<file path="src/rtl/cart_bank_ctrl_if.sv">
// Bus bundle between the 6507 bus controller and the cartridge bank controller.
// The master drives CPU address/data and ROM data; the slave drives cartridge outputs.
interface cart_bank_ctrl_if #(
  parameter int unsigned ROM_AW = 15
);
  logic [1:0]        CART_MODE;
  logic [12:0]       CPU_Addr;
  logic [7:0]        CPU_Dout;
  logic              CPU_R_W_n;
  logic [7:0]        ROM_Dout;
  logic              CART_CS;
  logic [ROM_AW-1:0] CART_Addr;
  logic [7:0]        CART_Dout;
  logic [2:0]        BANK;
  logic              BANK_HIT;

  modport master (
    output CART_MODE, CPU_Addr, CPU_Dout, CPU_R_W_n, ROM_Dout,
    input  CART_CS, CART_Addr, CART_Dout, BANK, BANK_HIT
  );

  modport slave (
    input  CART_MODE, CPU_Addr, CPU_Dout, CPU_R_W_n, ROM_Dout,
    output CART_CS, CART_Addr, CART_Dout, BANK, BANK_HIT
  );
endinterface

</file>
<file path="src/rtl/cart_bank_ctrl.sv">
// Atari F8/F6/F4 cartridge bank-switching controller for the 6507 4K cartridge window.
// Optional 128-byte SuperChip RAM is compiled in when SUPERCHIP_EN is defined.
module cart_bank_ctrl #(
  parameter logic [2:0]  RESET_BANK = 3'd7,
  parameter int unsigned ROM_AW     = 15
) (
  input logic              CLOCKBUS,
  input logic              RES_n,
  cart_bank_ctrl_if.slave  bus
);

  localparam logic [0:0] StInit = 1'b0;
  localparam logic [0:0] StRun  = 1'b1;

  logic [0:0]  state_q, state_d;
  logic [2:0]  bank_q, bank_d;
  logic [12:0] prev_addr_q;
  logic        hit_q, hit_d;
  logic [1:0]  mode_q;

  logic [2:0]        bank_mask;
  logic [2:0]        bank_eff;
  logic [12:0]       hot_lo, hot_hi;
  logic              hot_match;
  logic              trigger;
  logic [2:0]        hot_bank;
  logic [ROM_AW-1:0] cart_addr;

  // Mode is captured only on the INIT->RUN edge and deliberately not reset.
  always_ff @(posedge CLOCKBUS) begin
    if (state_q == StInit) begin
      mode_q <= bus.CART_MODE;
    end
  end

  always_comb begin
    bank_mask = 3'b000;
    hot_lo    = 13'h0001;
    hot_hi    = 13'h0000;
    unique case (mode_q)
      2'b01: begin
        bank_mask = 3'b001;
        hot_lo    = 13'h1FF8;
        hot_hi    = 13'h1FF9;
      end
      2'b10: begin
        bank_mask = 3'b011;
        hot_lo    = 13'h1FF6;
        hot_hi    = 13'h1FF9;
      end
      2'b11: begin
        bank_mask = 3'b111;
        hot_lo    = 13'h1FF4;
        hot_hi    = 13'h1FFB;
      end
      default: ;
    endcase
    if (state_q == StInit) begin
      bank_mask = 3'b000;
    end
  end

  assign hot_match = (state_q == StRun) && (bus.CPU_Addr >= hot_lo) && (bus.CPU_Addr <= hot_hi);
  assign trigger   = hot_match && (bus.CPU_Addr != prev_addr_q);
  // Windows span at most 8 addresses, so the low three bits give the offset modulo 8.
  assign hot_bank  = bus.CPU_Addr[2:0] - hot_lo[2:0];

  always_comb begin
    state_d = StRun;
    bank_d  = bank_q;
    hit_d   = 1'b0;
    if (trigger) begin
      bank_d = hot_bank;
      hit_d  = 1'b1;
    end
  end

  always_ff @(posedge CLOCKBUS or negedge RES_n) begin
    if (!RES_n) begin
      state_q     <= StInit;
      bank_q      <= RESET_BANK;
      prev_addr_q <= 13'h0000;
      hit_q       <= 1'b0;
    end else begin
      state_q     <= state_d;
      bank_q      <= bank_d;
      prev_addr_q <= bus.CPU_Addr;
      hit_q       <= hit_d;
    end
  end

  assign bank_eff = bank_q & bank_mask;

  always_comb begin
    cart_addr       = '0;
    cart_addr[14:0] = {bank_eff, bus.CPU_Addr[11:0]};
  end

  assign bus.CART_CS   = bus.CPU_Addr[12];
  assign bus.CART_Addr = cart_addr;
  assign bus.BANK      = bank_eff;
  assign bus.BANK_HIT  = hit_q;

`ifdef SUPERCHIP_EN
  logic [7:0] ram_q [128];
  logic       ram_wr;
  logic       ram_rd;

  assign ram_wr = (bus.CPU_Addr[12:7] == 6'b100000) && !bus.CPU_R_W_n;
  assign ram_rd = (bus.CPU_Addr[12:7] == 6'b100001);

  always_ff @(posedge CLOCKBUS) begin
    if (ram_wr) begin
      ram_q[bus.CPU_Addr[6:0]] <= bus.CPU_Dout;
    end
  end

  assign bus.CART_Dout = ram_rd ? ram_q[bus.CPU_Addr[6:0]] : bus.ROM_Dout;
`else
  logic unused_bus_bits;
  assign unused_bus_bits = ^{bus.CPU_Dout, bus.CPU_R_W_n};
  assign bus.CART_Dout   = bus.ROM_Dout;
`endif

endmodule

</file>
<file path="src/flat_wrapper.sv">
// flat-port wrapper written by rule: the top's interface ports become plain ports
module cart_bank_ctrl_flat 
#(
  parameter logic [2:0]  RESET_BANK = 3'd7,
  parameter int unsigned ROM_AW     = 15
)
  (CLOCKBUS, RES_n, bus_CART_MODE, bus_CPU_Addr, bus_CPU_Dout, bus_CPU_R_W_n, bus_ROM_Dout, bus_CART_CS, bus_CART_Addr, bus_CART_Dout, bus_BANK, bus_BANK_HIT);
  cart_bank_ctrl_if #(.ROM_AW(ROM_AW)) bus_i ();
  input logic CLOCKBUS;
  input logic RES_n;
  input wire logic [$bits(bus_i.CART_MODE)-1:0] bus_CART_MODE;
  input wire logic [$bits(bus_i.CPU_Addr)-1:0] bus_CPU_Addr;
  input wire logic [$bits(bus_i.CPU_Dout)-1:0] bus_CPU_Dout;
  input wire logic [$bits(bus_i.CPU_R_W_n)-1:0] bus_CPU_R_W_n;
  input wire logic [$bits(bus_i.ROM_Dout)-1:0] bus_ROM_Dout;
  output wire logic [$bits(bus_i.CART_CS)-1:0] bus_CART_CS;
  output wire logic [$bits(bus_i.CART_Addr)-1:0] bus_CART_Addr;
  output wire logic [$bits(bus_i.CART_Dout)-1:0] bus_CART_Dout;
  output wire logic [$bits(bus_i.BANK)-1:0] bus_BANK;
  output wire logic [$bits(bus_i.BANK_HIT)-1:0] bus_BANK_HIT;
  assign bus_i.CART_MODE = bus_CART_MODE;
  assign bus_i.CPU_Addr = bus_CPU_Addr;
  assign bus_i.CPU_Dout = bus_CPU_Dout;
  assign bus_i.CPU_R_W_n = bus_CPU_R_W_n;
  assign bus_i.ROM_Dout = bus_ROM_Dout;
  assign bus_CART_CS = bus_i.CART_CS;
  assign bus_CART_Addr = bus_i.CART_Addr;
  assign bus_CART_Dout = bus_i.CART_Dout;
  assign bus_BANK = bus_i.BANK;
  assign bus_BANK_HIT = bus_i.BANK_HIT;
  cart_bank_ctrl #(.RESET_BANK(RESET_BANK), .ROM_AW(ROM_AW)) u_core (.CLOCKBUS(CLOCKBUS), .RES_n(RES_n), .bus(bus_i));
endmodule
</file>
<file path="config.mk">
export PLATFORM = asap7
export DESIGN_NAME = cart_bank_ctrl_flat
export DESIGN_NICKNAME = d
export VERILOG_FILES = /design/src/rtl/cart_bank_ctrl_if.sv /design/src/rtl/cart_bank_ctrl.sv /design/src/flat_wrapper.sv
export SDC_FILE = /design/constraint.sdc
export NUM_CORES = 1
export LEC_CHECK = 0
export BUFFER_PORTS_ARGS = -buffer_cell BUFx2_ASAP7_75t_R
export CAP_MARGIN = 20
export CORE_MARGIN = 3
export CORE_UTILIZATION = 38
export CORNER = BC
export CTS_CLUSTER_DIAMETER = 50
export DETAILED_ROUTE_END_ITERATION = 16
export GPL_ROUTABILITY_DRIVEN = 1
export PLACE_DENSITY = 0.7
export RECOVER_POWER = 100
export SETUP_SLACK_MARGIN = 10.0
export SLEW_MARGIN = 20
export SYNTH_ARGS = -nofsm -noshare
export SYNTH_HDL_FRONTEND = slang
export SYNTH_SLANG_ARGS = --single-unit
</file>
<file path="constraint.sdc">
# times in ps, capacitances in fF
create_clock -name CLOCKBUS -period 214 [get_ports CLOCKBUS]
set_input_delay 42.8 -clock CLOCKBUS [delete_from_list [all_inputs] [get_ports CLOCKBUS]]
set_output_delay 42.8 -clock CLOCKBUS [all_outputs]
set_load 1 [all_outputs]
</file>
==> results of run 1 <==
[flip-flops by register name (all words and copies together) (netlist names)]
| register | count |
|---|---|
| u_core.bus.BANK_HIT | 1 |
| u_core.bank_q | 3 |
| u_core.state_q | 1 |
| u_core.prev_addr_q | 13 |
| u_core.mode_q | 2 |
[placed cells by master, fill, tap and decap left out]
cell,Yosys,final
BUFx2,25,37
TIEHIx1,1,19
DFFASRHQNx1,18,18
XOR2x2,14,14
BUFx3,1,14
AO21x1,7,7
OR3x1,5,5
INVx1,6,5
NOR2x1,4,4
OA21x2,4,4
AND4x1,4,4
NAND2x1,2,2
AND2x2,3,2
AOI21x1,2,2
OAI21x1,2,2
OR4x1,2,2
XNOR2x2,2,2
BUFx6f,1,2
DFFHQNx2,0,2
NAND2x2,1,1
INVx3,0,1
AND2x4,0,1
OA33x2,1,1
AOI211x1,1,1
AND3x1,1,1
OA211x2,1,1
AND4x2,1,1
OR5x1,1,1
OR3x2,1,1
NOR2x2,1,1
FAx1,1,1
BUFx8,0,1
[through the flow]
stage | utilization (%) | worst slack (ps) | cells | setup TNS [ps] | area (µm²)
2_1_floorplan | - | -9.90 | 133 | -26.1 | 17.9
3_3_place_gp | 50.5 | -9.58 | 199 | -21.6 | 20.8
3_5_place_dp | 50.5 | -10.8 | 199 | -29.0 | 20.8
4_1_cts | 51.7 | -11.7 | 204 | -31.0 | 21.3
5_1_grt | 52.4 | -17.1 | 206 | -56.7 | 21.6
6_report | 52.4 | -10.8 | 206 | -27.0 | 21.6
[layout make-up]
cell class | instances | area [µm²] | area share, %
Clock buffer | 4 | 0.394 | 1.82
Inverter | 6 | 0.292 | 1.35
Multi-Input combinational cell | 61 | 7.30 | 33.8
Sequential cell | 20 | 7.44 | 34.4
Tap cell | 46 | 1.34 | 6.21
Tie cell | 19 | 0.831 | 3.85
Timing Repair Buffer | 50 | 3.99 | 18.5
[cell families after synthesis]
| family | share of synthesized area [%] |
|---|---|
| compound gates | 11.3 |
| xor+xnor | 15.1 |
| fa+ha+maj | 1.20 |
| buf+inv | 13.6 |
| flops | 43.5 |
| other cells | 0.257 |
| simple gates | 15.0 |
[routing by layer]
layer  vias up  global-route usage, %
M6           0                  0.111
M5           6                   2.03
M2         599                   5.12
M7           -                      0
M3          48                   5.03
M1         426                      -
M4          33                   2.24
[power by group]
part           switching, mW  total [mW]  internal (mW)
registers            0.00561       0.125          0.119
logic                 0.0401      0.0919         0.0519
clock network         0.0433      0.0834         0.0401
[worst max-delay path by stage]
| stage | start | slack (ps) | end | cells after the start |
|---|---|---|---|---|
| after floorplan | u_core.mode_q[1] | -10 | u_core.bank_q[2] | 10 |
| after global placement | u_core.mode_q[1] | -10 | u_core.bank_q[2] | 9 |
| after detailed placement | u_core.mode_q[1] | -11 | u_core.bank_q[2] | 9 |
| after CTS | u_core.mode_q[1] | -12 | u_core.bank_q[2] | 9 |
| after global routing | u_core.mode_q[1] | -17 | u_core.bank_q[2] | 9 |
| final | u_core.mode_q[1] | -11 | u_core.bank_q[2] | 9 |
[synthesized netlist by cell type (all sizes together), types with 2 or more instances]
| cell type | n | share of area, % |
|---|---|---|
| OAI21 | 2 | 1.4 |
| XOR2 | 14 | 13 |
| OR3 | 6 | 3.2 |
| OA21 | 4 | 2.4 |
| OR4 | 2 | 1.2 |
| AOI21 | 2 | 1.4 |
| INV | 6 | 1.5 |
| AND4 | 5 | 3.1 |
| DFFHQN | 2 | 3.4 |
| NOR2 | 5 | 2.9 |
| DFFASRHQN | 18 | 40 |
| NAND2 | 3 | 1.9 |
| BUF | 27 | 12 |
| XNOR2 | 2 | 1.9 |
| AND2 | 3 | 1.5 |
| AO21 | 7 | 3.6 |
[timing repair]
action,CTS,global route
endpoints found under the setup margin,6,10
gates resized for setup,2,5
setup buffers,1,2
pin swaps,3,3
==> impl_results.md, run 1 <==
* Std cell rows at 23
* Critical Path RT at 236 ps
* Worst Path Max Fanout at 4
* Worst reg-to-reg path cell count at 9
* I/O Buffers at 36
* Hpwl dp at 331 µm
* Drt first-iter violations at 15
* Hold depth at 1
* Layout area overhead at 26.9%
* Routed len/inst at 1.89 µm
* DIE WIDTH at 12.7 µm
* Hold Vio Cnt, Final at 0
* Clock Sinks at 20
* #FFs+latches synth at 20
* H-tree depth at 1
* Total power at 0.300 mW
* Post-route ant nets at 0
* Fillcell total at 235
* CTS clk-pin slew, worst paths at 25 ps
* Worst hold path type: primary input to flip-flop
* Final period util at 105%
* Initial Util at 41.3%
* Kind of critical path: flip-flop to flip-flop
* Worst Setup Start Kind: flip-flop
* Asr flop ratio synth at 90.0%
* Number of buffers created by CTS at 3
* HP Start: bus_CPU_Addr[10]
* Syn Area/Cell at 0.148 µm²
* Wire length on M4 at 51 µm
* Final Setup Violations at 4
* Buffers & Inverters on Critical Path at 0
* # nets final at 196
* Worst EP arrival at 247 ps
* Failing checks: negative setup slack
* Hold EP: u_core.prev_addr_q[10]
* Worst path max stage delay at 56 ps
* Final worst slack at -10.8 ps
* Gr usage total at 2.91%
* Synthesized cell area at 17.0 µm²
* CP max stage cell: DFFHQNx2
* Final hold slack at 8.16 ps
* Global route overflow at 0
* Largest net degree at the start of global routing at 19
* M3 wire length at 163 µm
* Ant. Diodes at 0
* Final worst path period need at 225 ps
* Post-synthesis cell count at 115
* Max-slew headroom at the worst pin at 81.2%
* Setup crit end kind: flip-flop
* DRC at 0
* Clock buffer depth at 2
* Ys Warns at 1
* Vias in the first global route at 1126
* Reg-to-Reg End: u_core.bank_q[2]
* Share of cells above drive strength 1 at 53.8%
* Post-DR vias/cell at 5.40
* Initial DRT Pass Iterations at 4
* CP cell instances: NAND2x2, NOR2x1, FAx1, AO21x1, AO21x1, OAI21x1, OR3x2, OR3x1, OAI21x1
* Yosys cell types at 29
* Highest Clock Rate at 4.45 GHz
* First-pass GRT wire length at 592 µm
* Cell area power density at 13900 mW/mm²
* Clock skew at 2.41 ps
* Max_cap viols at 0
* Clk Latency, worst-skew pair at 34 ps
* Hold buffers post-CTS at 0
* DRT M2 WL at 134 µm
* Routed wire length at 389 µm
* Full die area at 161 µm²
* CTS tree: built
* Slew @ Worst Pin at 60.2 ps
* Seq/Total Area, Yosys at 43.5%
* FF-to-FF Start: u_core.mode_q[1]
* Placer Congestion at 0.497
* Leak at 11.8 nW
* Main synth FF type: DFFASRHQNx1
* Final Max Slew Viols at 0
* Critical path's top delay family: simple AND/OR/NAND/NOR gates
* IO Count at 62
* Root Buffer: BUFx2
* Status: finished, violations left
* RSZ-0062 raised after global routing: true
* Peak supply drop at 4.03 mV
* Core area at 41.2 µm²
* R2R setup slack at -11 ps
* Die extent in y at 12.7 µm
* Via Count at 1112
Power figures use the tool's default switching activity.
==> run 2: changes to the inputs <==
- CORE_ASPECT_RATIO: unset -> 1.75
==> run 2 against run 1 <==
Against the previous run: the run still ends with negative setup slack unresolved; count of clock-buffer cells in the layout unchanged; clock skew up 1.2 ps; critical path depth did not move; final cell count up 8.3%; sequential cell count unchanged.
==> impl_results.md, run 2 (synthesized netlist as in run 1, its figures left out) <==
* Area post-placement at 21.3 µm²
* Peak supply drop at 4.80 mV
* Failing checks: negative setup slack
* Cell area power density at 13200 mW/mm²
* Worst reg-to-reg path cell count at 9
* Layout area overhead at 30.4%
* Clock buffer depth at 2
* R2R setup slack at -9 ps
* Hold depth at 1
* Core area at 42.0 µm²
* Worst path max stage delay at 54 ps
* Most common cell after layout, fill and taps aside: BUFx2
* Number of buffers created by CTS at 3
* Routed len/inst at 1.75 µm
* Hold buffers post-CTS at 0
* Final Core Density at 52.8%
* H-tree depth at 1
* Worst Setup Start Kind: flip-flop
* Clock Sinks at 20
* Via Count at 1132
* First-pass GRT wire length at 608 µm
* RSZ-0062 raised after global routing: true
* Kind of critical path: flip-flop to flip-flop
* Critical Path RT at 235 ps
* Worst Path Max Fanout at 4
* Worst EP arrival at 244 ps
* # nets final at 197
* Final Max Slew Viols at 0
* Final Setup Violations at 4
* FF-to-FF Start: u_core.mode_q[1]
* Ant. Diodes at 0
* Clock skew at 3.57 ps
* HP Start: bus_CPU_Addr[8]
* WP depth at 9
* Reg-to-Reg End: u_core.bank_q[2]
* Initial DRT Pass Iterations at 2
* DIE WIDTH at 11.1 µm
* Slew @ Worst Pin at 68.0 ps
* CTS clk-pin slew, worst paths at 27 ps
* Highest Clock Rate at 4.49 GHz
* Critical path's top delay family: simple AND/OR/NAND/NOR gates
* Drt first-iter violations at 14
* Routed wire length at 390 µm
* Max-slew headroom at the worst pin at 78.8%
* Post-route ant nets at 0
* Largest net degree at the start of global routing at 19
* Share of cells above drive strength 1 at 54.0%
* Setup crit end kind: flip-flop
* Status: finished, violations left
* CP max stage cell: DFFHQNx2
* Final period util at 104%
* Hpwl dp at 333 µm
* Gr usage total at 2.92%
* CP cell instances: NAND2x2, NOR2x1, FAx1, AO21x1, AO21x1, OAI21x1, OR3x2, OR3x1, OAI21x1
* Hold Vio Cnt, Final at 0
* Clk Latency, worst-skew pair at 35 ps
* Post-DR vias/cell at 5.08
* Final hold slack at 7.27 ps
* Dpl ws at -11.4 ps
* Design Area, Final at 22.2 µm²
* Hold EP: u_core.prev_addr_q[8]
* Worst hold path type: primary input to flip-flop
* I/O Buffers at 36
* DRC at 0
* CP startpoint: u_core.mode_q[1]
* Std cell rows at 31
* Placer Congestion at 0.468
* Die extent in y at 14.9 µm
* Max_cap viols at 0
* Global route overflow at 0
* CTS tree: built
* Largest register FFs at 13
* Vias in the first global route at 1174
* Full die area at 164 µm²
* Top flop regs: u_core.prev_addr_q (13), u_core.bank_q (3), u_core.mode_q (2)
* Root Buffer: BUFx2
* Final worst slack at -8.79 ps
* Final worst path period need at 223 ps
* Initial Util at 40.5%
* Largest reg by FF count: u_core.prev_addr_q
* IO Count at 62
* Commonest cells after routing, fill and taps aside: 38 x BUFx2, 19 x TIEHIx1, 18 x DFFASRHQNx1, 14 x XOR2x2, 12 x BUFx3
* Leak at 11.9 nW
* Buffers & Inverters on Critical Path at 0
[run 2: cell types whose count changed in the layout (fill, tap and decap cells not counted), sizes merged]
| cell | before | now |
|---|---|---|
| BUF | 54 | 55 |
[run 2: cell type report]
cell class	instances	area, µm²
multi-input combinational	61	7.30
clock buffer	4	0.335
sequential	20	7.44
timing repair buffer	51	4.18
tap	62	1.81
tie	19	0.831
fill	237	19.8
inverter	6	0.292
[run 2: routing by layer]
metal	vias to the layer above	wire [µm]	GRT usage (%)
M1	428	-	-
M2	605	109	4.44
M3	64	203	6.32
M4	33	53	2.16
M5	2	23	1.30
M6	0	0	0.0372
M7	-	0	0
[run 2: report_power, final]
group	internal [mW]	switching, mW
clock	0.0303	0.0435
sequential	0.119	0.00525
combinational	0.0542	0.0415
total	0.203	0.0902
[run 2: stage by stage]
stage / std cells / power (mW) / TNS (ps)
2_1_floorplan: 133 / 0.192 / -26.1
3_3_place_gp: 215 / 0.216 / -23.8
3_5_place_dp: 215 / 0.217 / -31.5
4_1_cts: 223 / 0.296 / -24.2
5_1_grt: 223 / 0.304 / -60.8
6_report: 223 / 0.294 / -22.1
[run 2: worst max path at each step]
stage	to	slack (ps)
after floorplan	u_core.bank_q[2]	-10
after global placement	u_core.bank_q[2]	-10
after detailed placement	u_core.bank_q[2]	-11
after CTS	u_core.bank_q[2]	-9
after global routing	u_core.bank_q[2]	-18
final	u_core.bank_q[2]	-9
[run 2: repair_timing]
action	in CTS	in global routing
gates resized for setup	11	0
pin swaps	5	1
endpoints found under the setup margin	6	10
setup buffers	4	0
==> run 3: changes to the inputs <==
- CORE_MARGIN: 3 -> unset
==> run 3 against run 2 <==
Against the previous run: the run still ends with negative setup slack unresolved; global-route usage is 2.3 points higher; largest power group unchanged; combinational power is 2.5% lower; setup slack better by 0.77 ps; utilization is 1.8 points lower; count of clock-buffer cells in the layout stayed put; final cell count is 0.90% higher; sequential cell count stayed put; total power is 2.8% lower; first-iteration DRC count is 110% higher; design area is 0.33% lower.
==> impl_results.md, run 3 (synthesized netlist as in run 1, its figures left out) <==
* Ant. Diodes at 0
* Final hold slack at 8.34 ps
* Share of cells above drive strength 1 at 54.0%
* Initial Util at 39.2%
* Global route overflow at 0
* Fillcell total at 218
* RSZ-0062 raised after global routing: true
* Core area at 43.4 µm²
* I/O Buffers at 36
* IO Count at 62
* Clock Sinks at 20
* Post-DR vias/cell at 4.96
* Largest register FFs at 13
* Clk Latency, worst-skew pair at 34 ps
* Clock buffer depth at 2
* Reg power frac at 43.6%
* Design Area, Final at 22.1 µm²
* Highest Clock Rate at 4.50 GHz
* Worst Path Max Fanout at 4
* Final period util at 104%
* Combinational Power Share at 32.6%
* Top flop regs: u_core.prev_addr_q (13), u_core.bank_q (3), u_core.mode_q (2)
* Routed len/inst at 1.44 µm
* Worst hold path type: primary input to flip-flop
* Placer Congestion at 0.496
* Failing checks: negative setup slack
* Most common cell after layout, fill and taps aside: BUFx2
* H-tree depth at 1
* Leak at 11.8 nW
* Final worst path period need at 222 ps
* Peak supply drop at 4.54 mV
* Worst EP arrival at 245 ps
* Clock skew at 3.01 ps
* Hold Vio Cnt, Final at 0
* Full die area at 76.6 µm²
* Area post-placement at 21.3 µm²
* Layout area overhead at 30.0%
* Final Setup Violations at 4
* CTS tree: built
* DRC at 0
* Int Pwr at 0.197 mW
* Worst Setup Start Kind: flip-flop
* Switching part of the total at 31.1%
* Final worst slack at -8.02 ps
* Largest reg by FF count: u_core.prev_addr_q
* DIE WIDTH at 7.06 µm
* Slew @ Worst Pin at 62.6 ps
* Max-slew headroom at the worst pin at 80.4%
* Die extent in y at 10.9 µm
* Dpl ws at -10.2 ps
* Number of buffers created by CTS at 3
* Vias in the first global route at 1135
* Via Count at 1115
* Std cell rows at 32
* Hpwl dp at 270 µm
* Setup crit end kind: flip-flop
* Routed wire length at 323 µm
* Total power at 0.286 mW
* Switching power at 0.0888 mW
* # nets final at 197
* First-pass GRT wire length at 520 µm
* Clock power share at 23.8%
* Max_cap viols at 0
* Largest net degree at the start of global routing at 19
* Cell area power density at 12900 mW/mm²
* Hold buffers post-CTS at 0
* Critical Path RT at 237 ps
* Final Max Slew Viols at 0
* Commonest cells after routing, fill and taps aside: 37 x BUFx2, 19 x TIEHIx1, 18 x DFFASRHQNx1, 16 x BUFx3, 14 x XOR2x2
* Gr usage total at 5.27%
* Root Buffer: BUFx2
* Non-Filler Instances at 225
* Status: finished, violations left
* Drt first-iter violations at 29
* CTS clk-pin slew, worst paths at 25 ps
* Initial DRT Pass Iterations at 2
* Post-route ant nets at 0
* Placed insts at 217
* Kind of critical path: flip-flop to flip-flop
run 3: cell count changes in the layout (fill, tap and decap cells not counted):
cell / delta
BUFx6f: -2
BUFx3: +4
BUFx4f: -1
BUFx2: -1
run 3: timing repair:
item | 4_1_cts | 5_1_grt
resized for setup | 2 | 8
endpoints found under the hold margin | 0 | 0
pin swaps | 2 | 4
setup endpoints to repair | 6 | 10
setup buffers | 0 | 4
run 3: metrics by stage:
stage | setup TNS [ps] | util, %
5_1_grt | -64.0 | 51.0
3_5_place_dp | -28.0 | 49.2
2_1_floorplan | -26.1 | -
6_report | -22.8 | 51.0
4_1_cts | -29.1 | 49.9
3_3_place_gp | -22.6 | 49.2
run 3: path summary, 6_finish.rpt:
| path | end | start | slack [ps] | cells past startpoint |
|---|---|---|---|---|
| max | u_core.bank_q[2] | u_core.mode_q[1] | -8 | 9 |
| min reg2reg | u_core.bank_q[2] | u_core.bank_q[2] | 39 | 1 |
| min in group asynchronous | u_core.prev_addr_q[0] | RES_n | 12 | 1 |
| max reg2reg | u_core.bank_q[2] | u_core.mode_q[1] | -8 | 9 |
| min | u_core.prev_addr_q[10] | bus_CPU_Addr[10] | 8 | 1 |
| max in group asynchronous | u_core.bank_q[2] | RES_n | 167 | 1 |
run 3: power by group through the flow:
stage	registers (mW)	logic (mW)	clock network (mW)
2_1_floorplan	0.126	0.0665	0
3_3_place_gp	0.128	0.0873	0
3_5_place_dp	0.128	0.0884	0
4_1_cts	0.125	0.0886	0.0687
5_1_grt	0.125	0.0976	0.0719
6_report	0.125	0.0932	0.0678
run 3: layout make-up:
cell class                 count  area (µm²)  share of cell area, %
tie                           19       0.831                   3.76
tap                           64        1.87                   8.44
sequential                    20        7.44                   33.6
multi-input combinational     61        7.30                   33.0
timing repair buffer          51        4.10                   18.5
clock buffer                   4       0.292                   1.32
inverter                       6       0.292                   1.32
run 3: layer usage:
metal  global-route usage, %  vias to the layer above  wire length (µm)
M6                         0                        0                 0
M2                      8.84                      588                92
M1                         -                      428                 -
M3                      12.1                       62               186
M4                      1.25                       37                22
M5                      3.19                        0                22
M7                         0                        -                 0
run 3: critical path, cell delays in order (launching register included):
cell and delay [ps]:
DFFHQNx2 56, NAND2x2 13, NOR2x1 11, FAx1 28
OR3x1 17, AO21x1 16, OAI21x1 8, OR3x2 31
OR3x1 25, OAI21x1 6
